File: config.mk
export PLATFORM = asap7
export DESIGN_NAME = cpu_control_unit
export DESIGN_NICKNAME = d
export VERILOG_FILES = /design/src/rtl/cpu_control_unit.sv
export SDC_FILE = /design/constraint.sdc
export NUM_CORES = 1
export LEC_CHECK = 0
export BUFFER_PORTS_ARGS = -buffer_cell BUFx2_ASAP7_75t_R
export CAP_MARGIN = 5
export CORE_ASPECT_RATIO = 0.9
export CORE_MARGIN = 2.5
export CORE_UTILIZATION = 40
export CORNER = TC
export DETAILED_ROUTE_END_ITERATION = 12
export GPL_TIMING_DRIVEN = 0
export PLACE_DENSITY = 0.66
export SLEW_MARGIN = 20
export SYNTH_ARGS = -nofsm -noshare
export SYNTH_HDL_FRONTEND = slang
export SYNTH_SLANG_ARGS = --single-unit
File: constraint.sdc
# times in ps, capacitances in fF
create_clock -name clk -period 610 [get_ports clk]
set_clock_uncertainty 20 [all_clocks]
set_input_delay 122 -clock clk [delete_from_list [all_inputs] [get_ports clk]]
set_output_delay 122 -clock clk [all_outputs]
set_load 0.5 [all_outputs]
File: src/rtl/cpu_control_unit.sv
`default_nettype none
// ============================================================================
// Module   : cpu_control_unit
// Purpose  : Instruction sequencer for the 8-bit CPU. Fetches an instruction
//            from the unified memory, decodes it, drives the combinational
//            ALU and owns the A/B/PC/IR registers and the {v,z,n} flags.
// Options  : CTRL_OVF_TRAP_EN - when defined, an ALU overflow in EXEC halts
//            the sequencer with ovf_trap=1 after A and flags are updated.
// Revision : 1.0 - initial release
// ============================================================================
module cpu_control_unit #(
  parameter int WIDTH  = 8,
  parameter int AWIDTH = 4
) (
  input  logic              clk,
  input  logic              rst,
  // unified memory, req/ready handshake
  output logic [AWIDTH-1:0] mem_addr,
  output logic              mem_re,
  output logic              mem_we,
  output logic [WIDTH-1:0]  mem_wdata,
  input  logic [WIDTH-1:0]  mem_rdata,
  input  logic              mem_ready,
  // combinational ALU
  output logic [3:0]        alu_opcode,
  output logic [WIDTH-1:0]  alu_in_A,
  output logic [WIDTH-1:0]  alu_in_B,
  input  logic [WIDTH-1:0]  alu_out,
  input  logic              overflow,
  input  logic              zero,
  input  logic              negative,
  // status / debug
  output logic              halted,
  output logic              ovf_trap,
  output logic [AWIDTH-1:0] pc_out,
  output logic [WIDTH-1:0]  acc_out
);

  // Sequencer states
  typedef enum logic [2:0] {
    S_FETCH  = 3'd0,
    S_DECODE = 3'd1,
    S_MEM_RD = 3'd2,
    S_MEM_WR = 3'd3,
    S_EXEC   = 3'd4,
    S_HALTED = 3'd5
  } state_t;

  // Instruction opcodes (IR upper nibble); anything else decodes as NOP
  localparam logic [3:0] OP_HALT     = 4'b0000;
  localparam logic [3:0] OP_LOAD_B   = 4'b0001;
  localparam logic [3:0] OP_LOAD_A   = 4'b0010;
  localparam logic [3:0] OP_STORE_A  = 4'b0100;
  localparam logic [3:0] OP_ADD      = 4'b1000;
  localparam logic [3:0] OP_SUB      = 4'b1001;
  localparam logic [3:0] OP_JUMP     = 4'b1010;
  localparam logic [3:0] OP_JUMP_NEG = 4'b1011;

  localparam logic [AWIDTH-1:0] PC_ONE = AWIDTH'(1);

  state_t              state;
  logic [AWIDTH-1:0]   pc;
  logic [WIDTH-1:0]    a_reg;
  logic [WIDTH-1:0]    b_reg;
  logic [WIDTH-1:0]    ir;
  logic                flag_v;
  logic                flag_z;
  logic                flag_n;

  logic [3:0]          opcode;
  logic [AWIDTH-1:0]   operand_addr;
  logic [AWIDTH-1:0]   branch_target;

  assign opcode       = ir[WIDTH-1 -: 4];
  assign operand_addr = ir[AWIDTH-1:0];

  assign alu_in_A = a_reg;
  assign alu_in_B = b_reg;
  assign pc_out   = pc;
  assign acc_out  = a_reg;

  // v and z are architectural state but nothing inside the sequencer
  // branches on them; keep them visibly consumed.
  logic unused_flags;
  assign unused_flags = flag_v ^ flag_z;

`ifdef CTRL_OVF_TRAP_EN
  logic trap_reg;
  assign ovf_trap = trap_reg;
`else
  assign ovf_trap = 1'b0;
`endif

  // Address of the next fetch after DECODE: jump target, taken
  // negative-branch target, or the already-incremented PC (fall-through/NOP).
  always_comb begin
    branch_target = pc;
    case (opcode)
      OP_JUMP:     branch_target = operand_addr;
      OP_JUMP_NEG: if (flag_n) branch_target = operand_addr;
      default:     branch_target = pc;
    endcase
  end

  // Main sequencer: state, architectural registers and registered outputs.
  // Memory requests are raised on the transition into the requesting state,
  // so mem_addr/mem_wdata are registered and stay put while a request waits.
  always_ff @(posedge clk) begin
    if (rst) begin
      state      <= S_FETCH;
      pc         <= '0;
      a_reg      <= '0;
      b_reg      <= '0;
      ir         <= '0;
      flag_v     <= 1'b0;
      flag_z     <= 1'b0;
      flag_n     <= 1'b0;
      halted     <= 1'b0;
      mem_re     <= 1'b0;
      mem_we     <= 1'b0;
      mem_addr   <= '0;
      mem_wdata  <= '0;
      alu_opcode <= 4'b0000;
`ifdef CTRL_OVF_TRAP_EN
      trap_reg   <= 1'b0;
`endif
    end else begin
      case (state)
        S_FETCH: begin
          if (!mem_re) begin
            // First cycle out of reset: no request is pending yet, so
            // mem_ready is meaningless here; raise the fetch request.
            mem_re   <= 1'b1;
            mem_addr <= pc;
          end else if (mem_ready) begin
            ir     <= mem_rdata;
            pc     <= pc + PC_ONE;
            mem_re <= 1'b0;
            state  <= S_DECODE;
          end
        end

        S_DECODE: begin
          case (opcode)
            OP_HALT: begin
              halted <= 1'b1;
              state  <= S_HALTED;
            end
            OP_LOAD_A, OP_LOAD_B: begin
              mem_re   <= 1'b1;
              mem_addr <= operand_addr;
              state    <= S_MEM_RD;
            end
            OP_STORE_A: begin
              mem_we    <= 1'b1;
              mem_addr  <= operand_addr;
              mem_wdata <= a_reg;
              state     <= S_MEM_WR;
            end
            OP_ADD, OP_SUB: begin
              alu_opcode <= opcode;
              state      <= S_EXEC;
            end
            default: begin
              // JUMP, JUMP_NEG and undefined opcodes all refetch from
              // branch_target; for NOP that is simply the current PC.
              pc       <= branch_target;
              mem_re   <= 1'b1;
              mem_addr <= branch_target;
              state    <= S_FETCH;
            end
          endcase
        end

        S_MEM_RD: begin
          if (mem_ready) begin
            if (opcode == OP_LOAD_A) begin
              a_reg <= mem_rdata;
            end else begin
              b_reg <= mem_rdata;
            end
            mem_re   <= 1'b1;
            mem_addr <= pc;
            state    <= S_FETCH;
          end
        end

        S_MEM_WR: begin
          if (mem_ready) begin
            mem_we   <= 1'b0;
            mem_re   <= 1'b1;
            mem_addr <= pc;
            state    <= S_FETCH;
          end
        end

        S_EXEC: begin
          a_reg      <= alu_out;
          flag_v     <= overflow;
          flag_z     <= zero;
          flag_n     <= negative;
          alu_opcode <= 4'b0000;
`ifdef CTRL_OVF_TRAP_EN
          if (overflow) begin
            halted   <= 1'b1;
            trap_reg <= 1'b1;
            state    <= S_HALTED;
          end else begin
            mem_re   <= 1'b1;
            mem_addr <= pc;
            state    <= S_FETCH;
          end
`else
          mem_re   <= 1'b1;
          mem_addr <= pc;
          state    <= S_FETCH;
`endif
        end

        S_HALTED: begin
          // Absorbing until reset; no memory traffic.
          mem_re <= 1'b0;
          mem_we <= 1'b0;
        end

        default: begin
          mem_re <= 1'b0;
          mem_we <= 1'b0;
          state  <= S_FETCH;
        end
      endcase
    end
  end

endmodule
`default_nettype wire
# [After elaboration in Yosys (flattened, before gate mapping)]
# Index checks and enable logic that the tools add are counted.
[classes] add_sub_neg=1 eq_ne=24 mux=28 n_bitwise=3 n_reduce_logical=25
[ops] cell="$pmux 4 s2" count=4
[ops] cell="$mux 4" count=7
[ops] cell="$pmux 3 s4" count=2
[ops] cell="$ne 2x2->1 const B" count=11
[ops] cell="$eq 4x4->1 const B" count=4
[ops] cell="$mux 8" count=2
[ops] cell="$pmux 4 s4" count=1
[ops] cell="$pmux 8 s2" count=1
[ops] cell="$reduce_and 3->1" count=4
[ops] cell="$reduce_and 4->1" count=3
[ops] cell="$mux 3" count=3
[ops] cell="$reduce_or 3->1" count=3
[ops] cell="$reduce_and 2->1" count=4
[ops] cell="$eq 3x2->1 const B" count=2
[ops] cell="$eq 3x3->1 const B" count=2
[ops] cell="$mux 1" count=6
[ops] cell="$reduce_bool 2->1" count=3
[ops] cell="$reduce_or 2->1" count=3
[ops] cell="$reduce_or 6->1" count=1
[ops] cell="$add 4x1->4 const B" count=1
[ops] cell="$eq 4x1->1 const B" count=1
[ops] cell="$eq 4x2->1 const B" count=1
[ops] cell="$eq 4x3->1 const B" count=1
[ops] cell="$logic_not 4->1" count=1
[ops] cell="8 further kinds" count=10
[word_totals] ff_bits=51 in_bits=22 elab_cells=93

# [Logic depth before layout (Yosys ltp)]
# Gate-level depths: netlist (run 1).
[depth] word_depth=4 depth_mapped=8

# [Worst setup path after synthesis (run 1)]
# No wires, ideal clock.
[synth_timing] path_type="in2reg" start="input port mem_ready" end="register a_reg[6] (netlist: acc_out[6])" arrival_time_ps=289.5 slack_ps=280.4 path_stages=7 n_path_buf=2 cell_sequence="NAND2x1 -> OR5x1 -> AO21x1 -> BUFx3 -> BUFx3 -> NAND2x1 -> OA211x2"
[synth_via] elab_chain_cells=2
[synth_lines] item="start: declaration" line_no="23" rtl="input logic mem_ready,"
[synth_lines] item="$ne 2x2->1 (no line)"
[synth_lines] item="$reduce_and 3->1 (no line)"
[synth_lines] item="end signal: assignment" line_no="178" rtl="a_reg <= mem_rdata;"
[synth_lines] item="end signal: assignment" line_no="198" rtl="a_reg <= alu_out;"
[synth_lines] item="end: declaration" line_no="63" rtl="logic [WIDTH-1:0] a_reg;"
# No other way between the ends.
# A chain may end at the register's enable or synchronous reset.

# [Worst setup path in the final report (run 1)]
[layout_timing] start="register a_reg[5] (netlist: acc_out[5])" end="output port alu_in_A[5]"
[layout_lines] item="end: declaration" line_no="26" rtl="output logic [WIDTH-1:0] alu_in_A,"
# No word-level cell between the ends.

==> results.yml, run 1 <==
status:
  outcome: "completed"
timing:
  post_route_clock_period_utilization_pct: 53.5
  setup_viols_final: 0
  drv_slew: 0
  timing_worst_slew_pin_value_ps: 68.7
  finalHoldViolCount: 0
  setup_repair_after_global_routing_missed_its_margin: "false"
  maxSlewHeadroom_pct: 78.5
  layout_min_cycle_time_ps: 326
  timing.final.ws_setup_ps: 284
  fmax_mhz: 3070
  setup-tns-final_ps: 0
  hold_ws_ps: 33.6
clock_tree:
  cts_h_tree_lvls: 2
  numCtsBuffers: 5
  ctsRootBufferMaster: "BUFx2_ASAP7_75t_R"
  cts.repair.resized: 0
  clock_sink_count: 51
  postCtsSetupBuffers: 0
  worstSkewPairLatency_ps: 57
  cts.hold.buffers_added: 0
  cts.reportedPaths.clkPinSlew_ps: 46
  cts_tree: "done"
  ctsLongestPathBuffers: 2
route:
  vias_per_cell: 6.58
  via_count: 3026
  routed_wirelength_um: 944
  avgRoutedWirePerCell_um: 2.05
  first_pass_iters: 4
  remaining_drc_errors: 0
  antenna_violating_nets_post_route: 0
  first_iter_violations: 97
worst_setup_path:
  worst_setup_path_end_kind: "output pin"
  critical_path.most_common_cell: "BUFx2_ASAP7_75t_R"
  cp_max_fo: 3
  cpPeakStageDelay_ps: 67
  critical_path_required_ps: 468
  crit-reg2reg-capture: "ir[2]"
  crit_chain: "INVx1 > BUFx2 > BUFx2"
  r2r_start: "state[0]"
  critPathKind: "flip-flop to output pin"
  reg2reg_slack_ps: 307
  critPathSlowestCell: "DFFHQNx1_ASAP7_75t_R"
  critical-path-top-delay-family: "flip-flops"
  critical_path_buf_inv_count: 3
  worst_ep_arrival_time_ps: 184
  worstRegToRegCells: 7
  crit_path_start_kind: "flip-flop"
logic_synthesis:
  syn-mean-instance-area_um2: 0.121
  synth_register_bits: 51
  synth_area_um2: 38.9
  synth.yosys.warnings: 1
  synthCells: 321
  ys_seq_area_share_pct: 38.2
  postSynthNetCount: 343
  yosysUniqueCellTypes: 33
die:
  initial_utilization_pct: 42.4
  ios: 70
  die_x_um: 15.4
  fp-row-count: 33
  core_area_um2: 91.9
  chipHeight_um: 14.4
  floorplan.die_area_um2: 221
global_routing:
  grt.total_usage_pct: 5.04
  maximum_number_of_pins_on_one_net_before_global_route_repair: 15
  wire_length_of_the_first_global_routing_pass_um: 1460
  globalRoute.totalOverflow: 0
  via_count_of_the_first_global_routing_pass: 2815
power_and_ir_drop:
  post-layout-total-power_w: 0.000376
  leakagePower_nw: 45.7
  pwr_density_cell_nw_per_um2: 8130
  ir_drop_mv: 2.29
place:
  gp_congestion: 0.556
  place.detailed.hpwl_um: 746
  port-buffer-count: 66
  place_worst_setup_slack_ps: 239
layout:
  mostFrequentLayoutCells: "90 x BUFx2_ASAP7_75t_R, 52 x INVx1_ASAP7_75t_R, 51 x DFFHQNx1_ASAP7_75t_R, 39 x OA211x2_ASAP7_75t_R"
  n_fill_cell: 529
  final_nets: 416
  layout-drive-gt1-share_pct: 42.6
  multi_input_comb_area_um2: 18.9
  ff_latch_area_um2: 14.9
  layout_stage_area_growth_over_the_synthesis_result_pct: 18.6
  fin_util_pct: 50.2
  layout.cells.most_common: "BUFx2_ASAP7_75t_R"
  insertedDiodeCount: 0
worst_hold_path:
  whs_path_depth: 1
  hold_path.class: "flip-flop to flip-flop"
  worstHoldStart: "alu_opcode[1]"
  hold_end: "alu_opcode[1]"
flow_run:
  cap_viol_max_count: 0
-- power by group --
part | total, W | internal, W | switching, W | leakage (nW)
Combinational | 0.000184 | 0.0000917 | 0.0000921 | 34.0
Sequential | 0.000150 | 0.000135 | 0.0000150 | 11.3
Clock | 0.0000418 | 0.0000108 | 0.0000310 | 0.486
-- sequential cells by signal (all words and copies together) (netlist names) --
name,cells
flag_n,1
alu_in_B,8
mem_addr,4
mem_we,1
ir,8
state,3
alu_opcode,4
pc_out,4
halted,1
acc_out,8
mem_wdata,8
mem_re,1
-- per-layer routing --
layer | vias to the layer above | track usage (%) | wire, um
M2 | 1590 | 10.8 | 372
M3 | 170 | 8.75 | 399
M7 | - | 0 | 0
M4 | 43 | 3.15 | 115
M1 | 1223 | - | -
M6 | 0 | 0 | 0
M5 | 0 | 2.10 | 56
-- cells in the mapped netlist, drive strengths merged --
library cell | instances | area share (%)
OR2 | 1 | 0.22
AND2 | 13 | 3.1
OA21 | 7 | 1.8
AND3 | 8 | 1.8
AOI221 | 1 | 0.52
TIELO | 1 | 0.11
NOR2 | 11 | 2.5
AOI21 | 1 | 0.30
AND4 | 4 | 1.1
OAI22 | 2 | 0.75
AO221 | 3 | 1.1
OA31 | 1 | 0.56
DFFHQN | 51 | 38
BUF | 30 | 7.1
OR4 | 1 | 0.26
OR5 | 2 | 0.60
AO211 | 1 | 0.60
AOI211 | 2 | 0.90
OR3 | 10 | 2.2
OAI21 | 1 | 0.30
NAND2 | 35 | 7.9
XOR2 | 1 | 0.41
OA211 | 39 | 12
AO32 | 7 | 2.1
INV | 53 | 6.0
AO21 | 35 | 7.9
-- worst max-delay path by stage --
stage	slack (ps)	end	start	cells after the start
2_1_floorplan	280	acc_out[6]	mem_ready	7
3_3_place_gp	240	acc_out[7]	mem_ready	8
3_5_place_dp	239	acc_out[7]	mem_ready	8
4_1_cts	281	alu_in_A[5]	acc_out[5]	3
5_1_grt	274	pc_out[0]	pc_out[0]	2
6_report	284	alu_in_A[5]	acc_out[5]	3
-- layout make-up --
class	count	area share (%)
repair buffers	66	10.4
clock inverters	1	0.158
tie cells	1	0.0947
well taps	66	4.17
clock buffers	6	0.947
multi-input cells	186	41.0
plain buffers	30	6.00
flip-flops and latches	51	32.2
inverters	53	5.05
-- cell families after synthesis --
kind of cell,count (synthesis),share of synthesized area (%)
buf+inv,83,13.1
other cells,1,0.112
simple gates,85,19.6
xor+xnor,1,0.412
flops,51,38.2
compound gates,100,28.5
-- worst reg2reg max path: stages (launching register included) --
cell and delay, ps:
DFFHQNx1_ASAP7_75t_R 62, BUFx6f_ASAP7_75t_R 25, NAND2x1_ASAP7_75t_R 19, OR3x1_ASAP7_75t_R 39, BUFx2_ASAP7_75t_R 39, BUFx2_ASAP7_75t_R 44
NAND2x1_ASAP7_75t_R 15, OA211x2_ASAP7_75t_R 28
-- per-stage QoR --
step,area (um2),cells
floorplan,38.9,321
global placement,45.7,453
detailed placement,45.7,453
CTS,46.2,460
global route,46.2,460
finish,46.2,460
Power figures use the tool's default switching activity.
==> run 2, diff against run 1 <==
--- a/config.mk
+++ b/config.mk
@@ -5,6 +5,7 @@
 export SDC_FILE = /design/constraint.sdc
 export NUM_CORES = 1
 export LEC_CHECK = 0
+export ABC_AREA = 1
 export BUFFER_PORTS_ARGS = -buffer_cell BUFx2_ASAP7_75t_R
 export CAP_MARGIN = 5
 export CORE_ASPECT_RATIO = 0.9
@@ -13,7 +14,7 @@
 export CORNER = TC
 export DETAILED_ROUTE_END_ITERATION = 12
 export GPL_TIMING_DRIVEN = 0
-export PLACE_DENSITY = 0.66
+export PLACE_DENSITY = 0.68
 export SLEW_MARGIN = 20
 export SYNTH_ARGS = -nofsm -noshare
 export SYNTH_HDL_FRONTEND = slang
==> constraint.sdc (replaced) <==
# times in ps, capacitances in fF
create_clock -name clk -period 281 [get_ports clk]
set_clock_uncertainty 20 [all_clocks]
set_input_delay 56.2 -clock clk [delete_from_list [all_inputs] [get_ports clk]]
set_output_delay 56.2 -clock clk [all_outputs]
set_load 0.5 [all_outputs]
==> results.yml, run 2 <==
worst_setup_path:
  worst_setup_path_startpoint: "state[1]"
  critical_path_depth: 7
  worst_setup_path_endpoint: "ir[1]"
  reg2reg_slack_ps: -2
  critical_path_required_ps: 318
  critPathKind: "flip-flop to flip-flop"
  crit_chain: "NAND2x1 > NOR2x2 > AND2x2 > INVx3 > BUFx4f > NAND2x1 > OA211x2"
  critical_path_buf_inv_count: 2
  cpPeakStageDelay_ps: 75
  critical-path-top-delay-family: "simple AND/OR/NAND/NOR gates"
  worst_ep_arrival_time_ps: 320
  cp_max_fo: 10
  crit-reg2reg-capture: "ir[1]"
  critPathSlowestCell: "DFFHQNx2_ASAP7_75t_R"
  critical_path.most_common_cell: "NAND2x1_ASAP7_75t_R"
  r2r_start: "state[1]"
  worstRegToRegCells: 7
  worst_setup_path_end_kind: "flip-flop"
  crit_path_start_kind: "flip-flop"
logic_synthesis:
  synth.yosys.warnings: 1
  synthDominantAreaCellType: "DFFHQNx1_ASAP7_75t_R"
  synthCells: 338
  synth_ff_type: "DFFHQNx1_ASAP7_75t_R"
  synth_compound_gate_area_share_pct: 28.9
  yosysUniqueCellTypes: 31
  synth_xor_xnor_area_share_pct: 0.385
  synth_top_area_share_pct: 35.7
  netlist_top_cells_count: "54 x INVx1_ASAP7_75t_R, 51 x DFFHQNx1_ASAP7_75t_R, 32 x AOI21x1_ASAP7_75t_R, 32 x NAND2x1_ASAP7_75t_R, 31 x OAI21x1_ASAP7_75t_R"
  postSynthNetCount: 360
  synth.top_cells.by_area: "DFFHQNx1_ASAP7_75t_R 36%, AOI21x1_ASAP7_75t_R 9.0%, OAI21x1_ASAP7_75t_R 8.7%"
  synth-async-reset-ratio_pct: 0
  syn-mean-instance-area_um2: 0.123
  synth_adder_area_share_pct: 0
  ys_seq_area_share_pct: 35.7
  synth_area_um2: 41.7
  yosys.cell_count.top_type: "INVx1_ASAP7_75t_R"
  synth_register_bits: 51
  synth_comb_area_leader: "compound AO/OA/AOI/OAI gates"
  yosys.area_share.simple_pct: 23.8
clock_tree:
  ctsLongestPathBuffers: 2
  cts_tree: "done"
  worstSkewPairLatency_ps: 59
  clock_sink_count: 51
  cts_h_tree_lvls: 2
  numCtsBuffers: 5
  cts.reportedPaths.clkPinSlew_ps: 29
  ctsRootBufferMaster: "BUFx4_ASAP7_75t_R"
worst_hold_path:
  worstHoldStart: "mem_rdata[3]"
  hold_path.class: "primary input to flip-flop"
route:
  vias_per_cell: 6.19
  wl_m4_um: 80
  antenna_violating_nets_post_route: 0
  remaining_drc_errors: 0
  wirelength_m2_um: 351
  first_iter_violations: 30
  via_count: 3157
  avgRoutedWirePerCell_um: 1.88
  routed_wirelength_um: 959
  dr_wl_m3_um: 442
  first_pass_iters: 3
status:
  outcome: "finished, violations left"
  violations_in_the_final_reports: "setup timing"
timing:
  setup_repair_after_global_routing_missed_its_margin: "true"
  layout_min_cycle_time_ps: 283
  post_route_clock_period_utilization_pct: 101
  timing_worst_slew_pin_value_ps: 68.6
  drv_slew: 0
  maxSlewHeadroom_pct: 78.6
  fmax_mhz: 3530
  timing.final.ws_setup_ps: -2.41
  finalHoldViolCount: 0
  setup_viols_final: 3
layout:
  mostFrequentLayoutCells: "85 x BUFx2_ASAP7_75t_R, 51 x INVx1_ASAP7_75t_R, 48 x DFFHQNx1_ASAP7_75t_R, 32 x AOI21x1_ASAP7_75t_R, 31 x OAI21x1_ASAP7_75t_R"
  layout.cells.most_common: "BUFx2_ASAP7_75t_R"
  insertedDiodeCount: 0
  final_nets: 461
  layout_stage_area_growth_over_the_synthesis_result_pct: 25.3
  layout-drive-gt1-share_pct: 45.7
  final_cell_count_no_fill: 510
place:
  gp_congestion: 0.541
  place.detailed.hpwl_um: 763
  dpl.cell_count: 473
  place_worst_setup_slack_ps: -28.4
  port-buffer-count: 65
die:
  chipHeight_um: 14.7
  fp-row-count: 35
  ios: 70
  core_area_um2: 101
  die_x_um: 15.8
  initial_utilization_pct: 41.2
  floorplan.die_area_um2: 231
global_routing:
  globalRoute.totalOverflow: 0
  grt.total_usage_pct: 4.96
  maximum_number_of_pins_on_one_net_before_global_route_repair: 16
  wire_length_of_the_first_global_routing_pass_um: 1480
  via_count_of_the_first_global_routing_pass: 2925
power_and_ir_drop:
  leakagePower_nw: 52.1
  ir_drop_mv: 6.22
  pwr_density_cell_nw_per_um2: 18800
flow_run:
  cap_viol_max_count: 0
run 2: cell types whose count changed after synthesis, sizes merged, moves of 3 or more:
cell   previous run  this run
INV              53        60
AO32              7         0
AO221             3         0
NAND3             0         6
OA211            39        12
OR3              10         3
AOI21             1        32
AO21             35         5
AND3              8         5
OA21              7        25
NOR2             11        32
BUF              30        20
OAI21             1        31
run 2: how the worst min path moves through the flow:
stage                     cells after the start  slack [ps]       endpoint
after floorplan                               2          39  alu_opcode[1]
after global placement                        2          40  alu_opcode[1]
after detailed placement                      2          41  alu_opcode[2]
after CTS                                     3         0.3     acc_out[6]
after global routing                          3           1     acc_out[7]
final                                         3         0.9     acc_out[3]
run 2: stage by stage:
stage	cell area (um2)	TNS, ps	hold slack (ps)	util [%]	total power [W]
finish	52.2	-4.71	0.894	51.6	0.000979
global route	52.2	-99.1	1.04	51.6	0.00102
CTS	51.0	-0.517	0.288	50.4	0.000958
detailed placement	48.5	-511	40.8	48.0	0.000816
global placement	48.5	-450	40.1	48.0	0.000811
floorplan	41.7	-4.52	39.4	-	0.000725
run 2: cell families after synthesis:
kind of cell | Yosys count
DFF | 51
AOI/OAI and AO/OA | 107
other | 1
and+or+nand+nor | 98
xor gates and xnor gates | 1
buffers and inverters | 80
run 2: cell type report:
cell class	count	area, um2
plain buffers	20	1.79
clock buffers	6	0.583
clock inverters	2	0.146
fillers	545	48.9
inverters	60	2.84
multi-input cells	206	22.3
flip-flops and latches	51	14.9
well taps	70	2.04
tie cells	1	0.0437
repair buffers	94	7.48
run 2: worst reg2reg max path: stages (launching register included):
cell                  delay (ps)
DFFHQNx2_ASAP7_75t_R          75
NAND2x1_ASAP7_75t_R           33
NOR2x2_ASAP7_75t_R            27
AND2x2_ASAP7_75t_R            36
INVx3_ASAP7_75t_R             19
BUFx4f_ASAP7_75t_R            28
NAND2x1_ASAP7_75t_R           11
OA211x2_ASAP7_75t_R           35
run 2: layer usage:
metal	global-route usage (%)	share of wire, %
M7	0	0
M6	0	0
M5	2.62	8.7
M4	1.81	8.3
M3	9.49	46
M2	10.3	37
run 2: power breakdown:
group	switching (W)	internal, W	total, W
clock network	0.0000710	0.0000390	0.000110
registers	0.0000363	0.000295	0.000331
logic	0.000298	0.000239	0.000538
total	0.000406	0.000573	0.000979
run 2: what timing repair did:
| item | in CTS | in global routing |
|---|---|---|
| hold buffers | 4 | 2 |
| resized for setup | 3 | 6 |
| hold endpoints to repair | 4 | 2 |
| pin swaps | 5 | 15 |
| setup endpoints to repair | 36 | 35 |
| setup buffers | 14 | 9 |
==> run 3, diff against run 2 <==
--- a/config.mk
+++ b/config.mk
@@ -10,11 +10,11 @@
 export CAP_MARGIN = 5
 export CORE_ASPECT_RATIO = 0.9
 export CORE_MARGIN = 2.5
-export CORE_UTILIZATION = 40
+export CORE_UTILIZATION = 45
 export CORNER = TC
 export DETAILED_ROUTE_END_ITERATION = 12
 export GPL_TIMING_DRIVEN = 0
-export PLACE_DENSITY = 0.68
+export PLACE_DENSITY = 0.75
 export SLEW_MARGIN = 20
 export SYNTH_ARGS = -nofsm -noshare
 export SYNTH_HDL_FRONTEND = slang
==> results.yml, run 3 (synthesized netlist as in run 2, its figures left out) <==
flow_run:
  cap_viol_max_count: 0
power_and_ir_drop:
  ir_drop_mv: 6.19
  power.internal_w: 0.000612
  pwr_density_cell_nw_per_um2: 19300
  net-switching-power_w: 0.000419
  switching_share_pct: 40.6
  register_share_of_total_power_pct: 32.1
  leakagePower_nw: 54.1
  p_clk_share_pct: 13.3
  power.combinational.fraction_pct: 54.6
worst_setup_path:
  critical_path.most_common_cell: "OAI21x1_ASAP7_75t_R"
  critical-path-top-delay-family: "compound AO/OA/AOI/OAI gates"
  crit-reg2reg-capture: "pc_out[2]"
  cpPeakStageDelay_ps: 81
  cp_max_fo: 6
  r2r_start: "state[1]"
  crit_path_start_kind: "flip-flop"
  critPathKind: "flip-flop to flip-flop"
  critical_path_buf_inv_count: 1
  reg2reg_slack_ps: -2
  critPathSlowestCell: "DFFHQNx2_ASAP7_75t_R"
  critical_path_required_ps: 315
  worst_setup_path_end_kind: "flip-flop"
  worstRegToRegCells: 7
  crit_chain: "INVx3 > NOR3x2 > NAND2x2 > OAI21x1 > AOI21x1 > OAI21x1 > NOR2x2"
  worst_ep_arrival_time_ps: 317
die:
  chipHeight_um: 14.1
  initial_utilization_pct: 46.3
  ios: 70
  floorplan.die_area_um2: 214
  die_x_um: 15.1
  fp-row-count: 33
  core_area_um2: 90.0
clock_tree:
  ctsLongestPathBuffers: 2
  ctsRootBufferMaster: "BUFx2_ASAP7_75t_R"
  cts.reportedPaths.clkPinSlew_ps: 50
  cts_tree: "done"
  cts_h_tree_lvls: 2
  worstSkewPairLatency_ps: 59
  clock_sink_count: 51
  numCtsBuffers: 5
layout:
  final_nets: 470
  final_cell_count_no_fill: 515
  layout-drive-gt1-share_pct: 47.9
  layout_stage_area_growth_over_the_synthesis_result_pct: 28.1
  insertedDiodeCount: 0
  layout.cells.most_common: "BUFx2_ASAP7_75t_R"
  n_fill_cell: 510
  mostFrequentLayoutCells: "93 x BUFx2_ASAP7_75t_R, 52 x INVx1_ASAP7_75t_R, 47 x DFFHQNx1_ASAP7_75t_R, 32 x AOI21x1_ASAP7_75t_R, 31 x OAI21x1_ASAP7_75t_R"
timing:
  drv_slew: 0
  hold_ws_ps: 4.29
  setup_repair_after_global_routing_missed_its_margin: "true"
  fmax_mhz: 3540
  layout_min_cycle_time_ps: 283
  setup-tns-final_ps: -5.62
  setup_viols_final: 4
  timing.final.ws_setup_ps: -1.66
  maxSlewHeadroom_pct: 78.2
  finalHoldViolCount: 0
  timing_worst_slew_pin_value_ps: 69.7
  post_route_clock_period_utilization_pct: 101
route:
  routed_wirelength_um: 955
  via_count: 3200
  remaining_drc_errors: 0
  wl_m4_um: 101
  wirelength_m2_um: 359
  first_pass_iters: 2
  antenna_violating_nets_post_route: 0
  first_iter_violations: 101
  vias_per_cell: 6.21
  avgRoutedWirePerCell_um: 1.85
  dr_wl_m3_um: 415
place:
  dpl.cell_count: 469
  place_worst_setup_slack_ps: -27.9
  gp_congestion: 0.551
  port-buffer-count: 65
  place.detailed.hpwl_um: 744
worst_hold_path:
  whs_path_depth: 4
  worstHoldStart: "alu_out[6]"
  hold_path.class: "primary input to flip-flop"
  hold_end: "acc_out[6]"
global_routing:
  grt.total_usage_pct: 5.48
  via_count_of_the_first_global_routing_pass: 3015
  globalRoute.totalOverflow: 0
  wire_length_of_the_first_global_routing_pass_um: 1510
  maximum_number_of_pins_on_one_net_before_global_route_repair: 17
status:
  violations_in_the_final_reports: "setup timing"
  outcome: "finished, violations left"
==> run 3: worst register-to-register path: cells and delay by family (launching register included) <==
family,cells,stage delay [ps]
and+or+nand+nor,3,67
buffers and inverters,1,20
DFF,1,81
AOI/OAI and AO/OA,3,89
==> run 3: layout make-up <==
class,instances,area [um2],share of cell area (%)
multi-input cells,206,22.7,42.5
clock buffers,7,0.919,1.72
repair buffers,103,8.15,15.3
flip-flops and latches,51,14.9,28.0
plain buffers,20,1.79,3.36
well taps,66,1.92,3.61
inverters,60,2.83,5.30
clock inverters,1,0.102,0.191
tie cells,1,0.0437,0.0819
==> run 3: what timing repair did <==
| action | 4_1_cts | 5_1_grt |
|---|---|---|
| resized for setup | 4 | 10 |
| hold buffers | 10 | 0 |
| setup buffers | 19 | 9 |
| hold endpoints to repair | 20 | 0 |
| gates cloned | 0 | 0 |
| setup endpoints to repair | 41 | 34 |
| pin swaps | 7 | 7 |
==> run 3: stage by stage <==
stage	total power [W]	util (%)	area [um2]
floorplan	0.000725	-	41.7
global placement	0.000809	53.7	48.3
detailed placement	0.000815	53.7	48.3
CTS	0.000996	57.9	52.1
global route	0.00107	59.3	53.4
finish	0.00103	59.3	53.4
==> run 3: how the worst max path moves through the flow <==
stage / depth (start not counted) / from / end / slack [ps]
final: 7 / state[1] / pc_out[2] / -2
after CTS: 8 / ir[4] / pc_out[0] / -6
after global placement: 7 / state[2] / pc_out[3] / -24
after global routing: 8 / ir[6] / pc_out[3] / -11
after detailed placement: 7 / state[1] / pc_out[2] / -28
after floorplan: 7 / state[1] / pc_out[0] / -1
==> run 3: power by group through the flow <==
stage | clock [W] | combinational, W | sequential, W
CTS | 0.000138 | 0.000527 | 0.000330
global placement | 0 | 0.000464 | 0.000345
floorplan | 0 | 0.000384 | 0.000341
global route | 0.000144 | 0.000594 | 0.000334
detailed placement | 0 | 0.000470 | 0.000345
finish | 0.000137 | 0.000563 | 0.000331
==> run 3: layer usage <==
layer | up-vias | part of all wire, % | GRT usage, %
M7 | - | 0 | 0
M1 | 1290 | - | -
M4 | 55 | 11 | 2.47
M2 | 1680 | 38 | 11.9
M6 | 0 | 0 | 0
M3 | 175 | 43 | 9.95
M5 | 0 | 8.3 | 2.55
